## src/rtl/logic_cell_pkg.sv

```systemverilog
// Shared definitions for the 3-input registered logic cell and its self-test checker.
package logic_cell_pkg;

    localparam logic [7:0]  LOGIC_CELL_TT      = 8'hF9;
    localparam int unsigned LOGIC_CELL_LATENCY = 1;

    typedef enum logic [1:0] {
        IDLE,
        RUN,
        DRAIN,
        DONE
    } chk_state_e;

    typedef struct packed {
        logic       valid;
        logic [2:0] idx;
        logic       exp_bit;
    } exp_entry_t;

    function automatic logic exp_dout(input logic a, input logic b, input logic c);
        return ~(a | b) ^ (a | c);
    endfunction

endpackage

```

## src/rtl/logic_exp_delay.sv

```systemverilog
// Expectation delay line: carries {valid, idx, expected bit} in step with the cell's pipeline.
module logic_exp_delay
    import logic_cell_pkg::*;
#(
    parameter int unsigned DEPTH = 2
) (
    input  logic       clk,
    input  logic       rst,
    input  exp_entry_t in_i,
    output exp_entry_t out_o
);

    exp_entry_t stage_q [DEPTH];

    always_ff @(posedge clk) begin
        if (rst) begin
            for (int unsigned i = 0; i < DEPTH; i++) begin
                stage_q[i] <= '0;
            end
        end else begin
            stage_q[0] <= in_i;
            for (int unsigned i = 1; i < DEPTH; i++) begin
                stage_q[i] <= stage_q[i-1];
            end
        end
    end

    assign out_o = stage_q[DEPTH-1];

endmodule

```

## config.mk

```make
export PLATFORM = ihp-sg13g2
export DESIGN_NAME = logic_exp_delay
export DESIGN_NICKNAME = d
export VERILOG_FILES = /design/src/rtl/logic_cell_pkg.sv /design/src/rtl/logic_exp_delay.sv
export SDC_FILE = /design/constraint.sdc
export NUM_CORES = 1
export LEC_CHECK = 0
export BUFFER_PORTS_ARGS = -buffer_cell sg13g2_buf_4
export CAP_MARGIN = 20
export CORE_AREA = 25 25 88 91
export CTS_CLUSTER_SIZE = 8
export DETAILED_ROUTE_END_ITERATION = 6
export DIE_AREA = 0 0 113 116
export SETUP_SLACK_MARGIN = 0.05
export SYNTH_ARGS = -nofsm -noshare
export SYNTH_HDL_FRONTEND = slang
export SYNTH_SLANG_ARGS = --single-unit
```

## constraint.sdc

```tcl
create_clock -name clk -period 0.8 [get_ports clk]
set_input_delay 0 -clock clk [delete_from_list [all_inputs] [get_ports clk]]
set_output_delay 0 -clock clk [all_outputs]
set_load 0.05 [all_outputs]
```

## ihp-sg13g2_excerpts/config.mk

```make
# Excerpt of ihp-sg13g2/config.mk
# A value set with ?= is a default, which the design's own settings replace.
export DONT_USE_CELLS += \
sg13g2_lgcp_1 \
sg13g2_sighold \
sg13g2_slgcp_1 \
sg13g2_dfrbp_2
export MIN_ROUTING_LAYER    ?= Metal2
export MAX_ROUTING_LAYER    ?= Metal5
```

## ihp-sg13g2_excerpts/tech.lef

```lef
# Excerpt of ihp-sg13g2/lef/sg13g2_tech.lef
LAYER Metal2
  TYPE ROUTING ;
  DIRECTION VERTICAL ;
  PITCH 0.48 ;
  WIDTH 0.20 ;
END Metal2
LAYER Metal3
  TYPE ROUTING ;
  DIRECTION HORIZONTAL ;
  PITCH 0.42 ;
  WIDTH 0.20 ;
END Metal3
LAYER Metal4
  TYPE ROUTING ;
  DIRECTION VERTICAL ;
  PITCH 0.48 ;
  WIDTH 0.20 ;
END Metal4
LAYER Metal5
  TYPE ROUTING ;
  DIRECTION HORIZONTAL ;
  PITCH 0.42 ;
  WIDTH 0.20 ;
END Metal5
# Excerpt of ihp-sg13g2/lef/sg13g2_stdcell.lef
SITE CoreSite
  CLASS CORE ;
  SIZE 0.48 BY 3.78 ;
END CoreSite
```

## ihp-sg13g2_excerpts/setRC.tcl

```tcl
# Excerpt of ihp-sg13g2/setRC.tcl
# kohm/um and pF/um, for estimates until the routed wires are extracted.
set_layer_rc -layer Metal2 -resistance 2.53519E-03 -capacitance 1.69121E-04
set_layer_rc -layer Metal3 -resistance 1.54329E-03 -capacitance 1.82832E-04
set_layer_rc -layer Metal4 -resistance 6.31424E-04 -capacitance 1.66454E-04
set_layer_rc -layer Metal5 -resistance 6.84051E-04 -capacitance 8.57431E-05
set_wire_rc -signal -resistance 2.07259E-03 -capacitance 1.73072E-04
set_wire_rc -clock -resistance 2.48603E-03 -capacitance 1.44812E-04
```

## ihp-sg13g2_excerpts/cells.lib

```liberty
/* Excerpt of the cell library that the flow read, with its values unchanged. Cells: for some kinds
   of gate, the type with the most instances after synthesis. Some cells of the worst setup path
   after synthesis are included. Delay tables are given for some arcs of that path, cut to the rows
   and columns near its slews and loads. Other cells, attributes and tables are omitted. */
/* ihp-sg13g2/lib/sg13g2_stdcell_typ_1p20V_25C.lib */
library (sg13g2_stdcell_typ_1p20V_25C) {
  delay_model : table_lookup;
  capacitive_load_unit (1,pf);
  leakage_power_unit : "1pW";
  time_unit : "1ns";
  voltage_unit : "1V";
  nom_temperature : 25;
  nom_voltage : 1.2;
  operating_conditions (sg13g2_stdcell_typ_1p20V_25C) {
    process : 1;
    temperature : 25;
    voltage : 1.2;
  }
  lu_table_template (TIMING_DELAY_7x7ds1) {
    variable_1 : input_net_transition;
    variable_2 : total_output_net_capacitance;
  }
  cell (sg13g2_buf_1) {
    area : 7.2576;
    cell_leakage_power : 110.317;
    pin (X) {
      direction : "output";
      function : "A";
    }
    pin (A) {
      direction : "input";
      capacitance : 0.00226339;
    }
  }
  cell (sg13g2_dfrbpq_1) {
    area : 48.9888;
    cell_leakage_power : 510.516;
    pin (Q) {
      direction : "output";
      function : "IQ";
      timing () {
        related_pin : "CLK";
        timing_sense : non_unate;
        timing_type : rising_edge;
        cell_rise (TIMING_DELAY_7x7ds1) {
          index_1 ("0.0186, 0.0966");
          index_2 ("0.001, 0.0234, 0.039");
          values ( \
            "0.156312, 0.221556, 0.264872", \
            "0.193883, 0.259702, 0.303134" \
          );
        }
      }
    }
    pin (CLK) {
      direction : "input";
      capacitance : 0.00276968;
    }
    pin (D) {
      direction : "input";
      capacitance : 0.00141962;
    }
    pin (RESET_B) {
      direction : "input";
      capacitance : 0.00508666;
    }
    ff (IQ,IQN) {
      clear : "RESET_B'";
      clocked_on : "CLK";
      next_state : "D";
    }
  }
  cell (sg13g2_nor2b_2) {
    area : 12.7008;
    cell_leakage_power : 219.031;
    pin (Y) {
      direction : "output";
      function : "!(A+!B_N)";
      timing () {
        related_pin : "B_N";
        timing_sense : positive_unate;
        timing_type : combinational;
        cell_rise (TIMING_DELAY_7x7ds1) {
          index_1 ("0.0186, 0.0966");
          index_2 ("0.001, 0.0468, 0.078");
          values ( \
            "0.0785573, 0.213982, 0.30378", \
            "0.116584, 0.252127, 0.34221" \
          );
        }
      }
    }
    pin (A) {
      direction : "input";
      capacitance : 0.00567165;
    }
    pin (B_N) {
      direction : "input";
      capacitance : 0.00268047;
    }
  }
  cell (sg13g2_tiehi) {
    area : 7.2576;
    cell_leakage_power : 58.0661;
    pin (L_HI) {
      direction : "output";
      function : "1";
    }
  }
}
```

== The excerpt's cells in the synthesized netlist ==
Instances and area
  dfrbpq_1: number 10, area 489.9 um2
  nor2b_2: number 10, area 127.0 um2
  buf_1: number 5, area 36.3 um2
  tiehi: number 1, area 7.3 um2
  types not in the excerpt (1): number 1, area 45.4 um2
  all cells: number 27, area 705.8 um2

== Cell delays on the worst setup path before layout ==
No wires, ideal clock.
Launch
  kind: reg-to-reg
  launch clock arrival: 0.0000 ns
Arcs
  dfrbpq_1: arc CLK->Q, transitions rise->rise, input transition 0.0000 ns, load 0.0027 pF, cell delay 0.1524 ns, arrival at the output 0.1524 ns
  nor2b_2: arc B_N->Y, transitions rise->rise, input transition 0.0238 ns, load 0.0014 pF, cell delay 0.0823 ns, arrival at the output 0.2347 ns
End of the path
  data arrival time: 0.2347 ns
  required time: 0.6826 ns
  slack: 0.4479 ns

==> flow_summary.toml <==
[place]
portBuffers = 11
dpl_cell_area_um2 = 856
gp_congestion = 0.489
pre_cts_ws_ns = 0.342

[cells_and_area]
fill_cells = 289
n_antenna_cell = 0
syn2layout_area_growth_pct = 39.1
reg_top3 = "stage_q: 10 flops"
finalInstanceArea_um2 = 982
drive_gt1_share_pct = 47.1
num-nets-final = 60
top_register = "stage_q"
largest_register_ffs = 10

[grt]
antenna_found_initial = 0
grt_use_total_pct = 1.12
first_global_vias = 240
grt_max_degree = 7
gr-total-overflow = 0
grt_pass1_wl_um = 1380

[clocking]
clock_sinks = 10
clock_latency_ns = 0.15
hold_buffers = 6
htree_levels = 1
clockBufferDepth = 2
clock-root-buffer = "buf_2"
clk_pin_slew_worst_paths_ns = 0.05
cts_setup_buffers = 0
post_cts_resize_count = 0
cts_tree = "done"
numCtsBuffers = 3

[timing]
worst_pin_slew_ns = 0.170
max_freq_mhz = 1530
rsz0062_at_grt = "no"
hold_slack_ns = 0.274
setup_viol = 0
min_period_ns = 0.655
fin_setup_tns_ns = 0
drv_fanout = 0
skew_ns = 0.000406
drv_slew = 0
min_period_over_period_pct = 81.9
postLayoutSetupSlackWorst_ns = 0.145
slew_headroom_pct = 93.2
finalHoldViolCount = 0

[setup_path]
end_kind = "flop"
cpMaxStageDelayCell = "dlygate4sd3_1"
crit_chain = "dlygate4sd3_1, buf_4, buf_1, nor2b_2"
path_class = "input port to flop"
arrival_ns = 0.70
crit_fanout = 6
critPathBufInv = 3
crit_path_start_kind = "input port"
required_ns = 0.84
max_stage_delay_ns = 0.35
cp_top_family = "buffers and inverters"

[synth]
netlist_top_cells_count = "dfrbpq_1, nor2b_2, buf_1"
synth_comb_area_leader = "simple AND/OR/NAND/NOR gates"
syn_inst = 27
synth_top_cells_by_area = "dfrbpq_1, nor2b_2, buf_16"
yosysWarnings = 1
ys_types = 5
yosys.area.top_type = "dfrbpq_1"
synthMuxAreaShare_pct = 0
synth_xor_area_share_pct = 0
synth-simple-area-share_pct = 18.0
avgSynthCellArea_um2 = 26.1
ys_seq_area_share_pct = 69.4
synthFlopType = "dfrbpq_1"
synth_compound_area_share_pct = 0
ys_ff_latch = 10
synthDominantCellAreaShare_pct = 69.4
netlist_area_um2 = 706

[detailed_routing]
first_pass_iters = 2
route.detailed.drc = 0
dr_wl_metal3_um = 553
vias_per_cell = 3.80
ant_nets = 0
drt-total-wl_um = 964
wl_per_cell_um = 18.9
drtIter0Drc = 9
drt-metal2-wl_um = 411
wl_metal4_um = 0
vias = 194

[pwr]
leakage_nw = 194
total_power_mw = 0.959
ir_drop_v = 0.00363
p_per_area_nw_per_um2 = 977

[die]
die_y_um = 116
dieArea_um2 = 13100
io_pins = 12
die_width_um = 113
start_util_pct = 17.6
core_area_um2 = 4010
tapCellCount = 0
rows = 17

[job]
cap_violations = 0

[outcome]
status = "complete, no violations"

[worst_hold_path]
hold_class = "flop to flop"
## layer usage
metal	share of wire [%]	global-route usage (%)	up-vias
Metal1	-	-	122
Metal2	43	2.11	72
Metal3	57	2.32	0
Metal4	0	0	0
Metal5	0	0	-
## cell usage in the layout, fill, tap and decap left out
master | netlist | routed
tiehi | 1 | 10
dfrbpq_1 | 10 | 10
nor2b_2 | 10 | 10
dlygate4sd3_1 | 0 | 6
buf_2 | 0 | 3
buf_1 | 5 | 1
buf_4 | 0 | 11
## where the power goes
group | switching, mW | total, mW | internal, mW
logic | 0.0366 | 0.0939 | 0.0573
clock network | 0.0921 | 0.167 | 0.0744
registers | 0.00324 | 0.699 | 0.695
## final cells by class
| type | instances | area (um2) | area share [%] |
|---|---|---|---|
| flip-flops and latches | 10 | 490 | 49.9 |
| repair buffers | 18 | 265 | 27.0 |
| multi-input cells | 10 | 127 | 12.9 |
| tie cells | 10 | 72.6 | 7.39 |
| clock buffers | 3 | 27.2 | 2.77 |
## path summary, 6_finish.rpt
path	start	end	slack [ns]	cells after the start
worst max register to register	stage_q[0][0]$_SDFF_PP0_	stage_q[0][5]$_SDFF_PP0_	0.40	1
worst min-delay path	stage_q[0][3]$_SDFF_PP0_	stage_q[0][8]$_SDFF_PP0_	0.27	1
worst max-delay path	rst	stage_q[0][5]$_SDFF_PP0_	0.14	4
worst min register to register	stage_q[0][3]$_SDFF_PP0_	stage_q[0][8]$_SDFF_PP0_	0.27	1
## cells by family after synthesis
group | after synthesis
DFF | 10
and+or+nand+nor | 10
buffers and inverters | 6
other | 1
## per-stage QoR
stage          utilization, %  instances
2_1_floorplan               -         36
3_3_place_gp             21.4         42
3_5_place_dp             21.4         42
4_1_cts                  24.5         51
5_1_grt                  24.5         51
6_report                 24.5         51
Note: power is estimated with default switching activity, not from simulation.
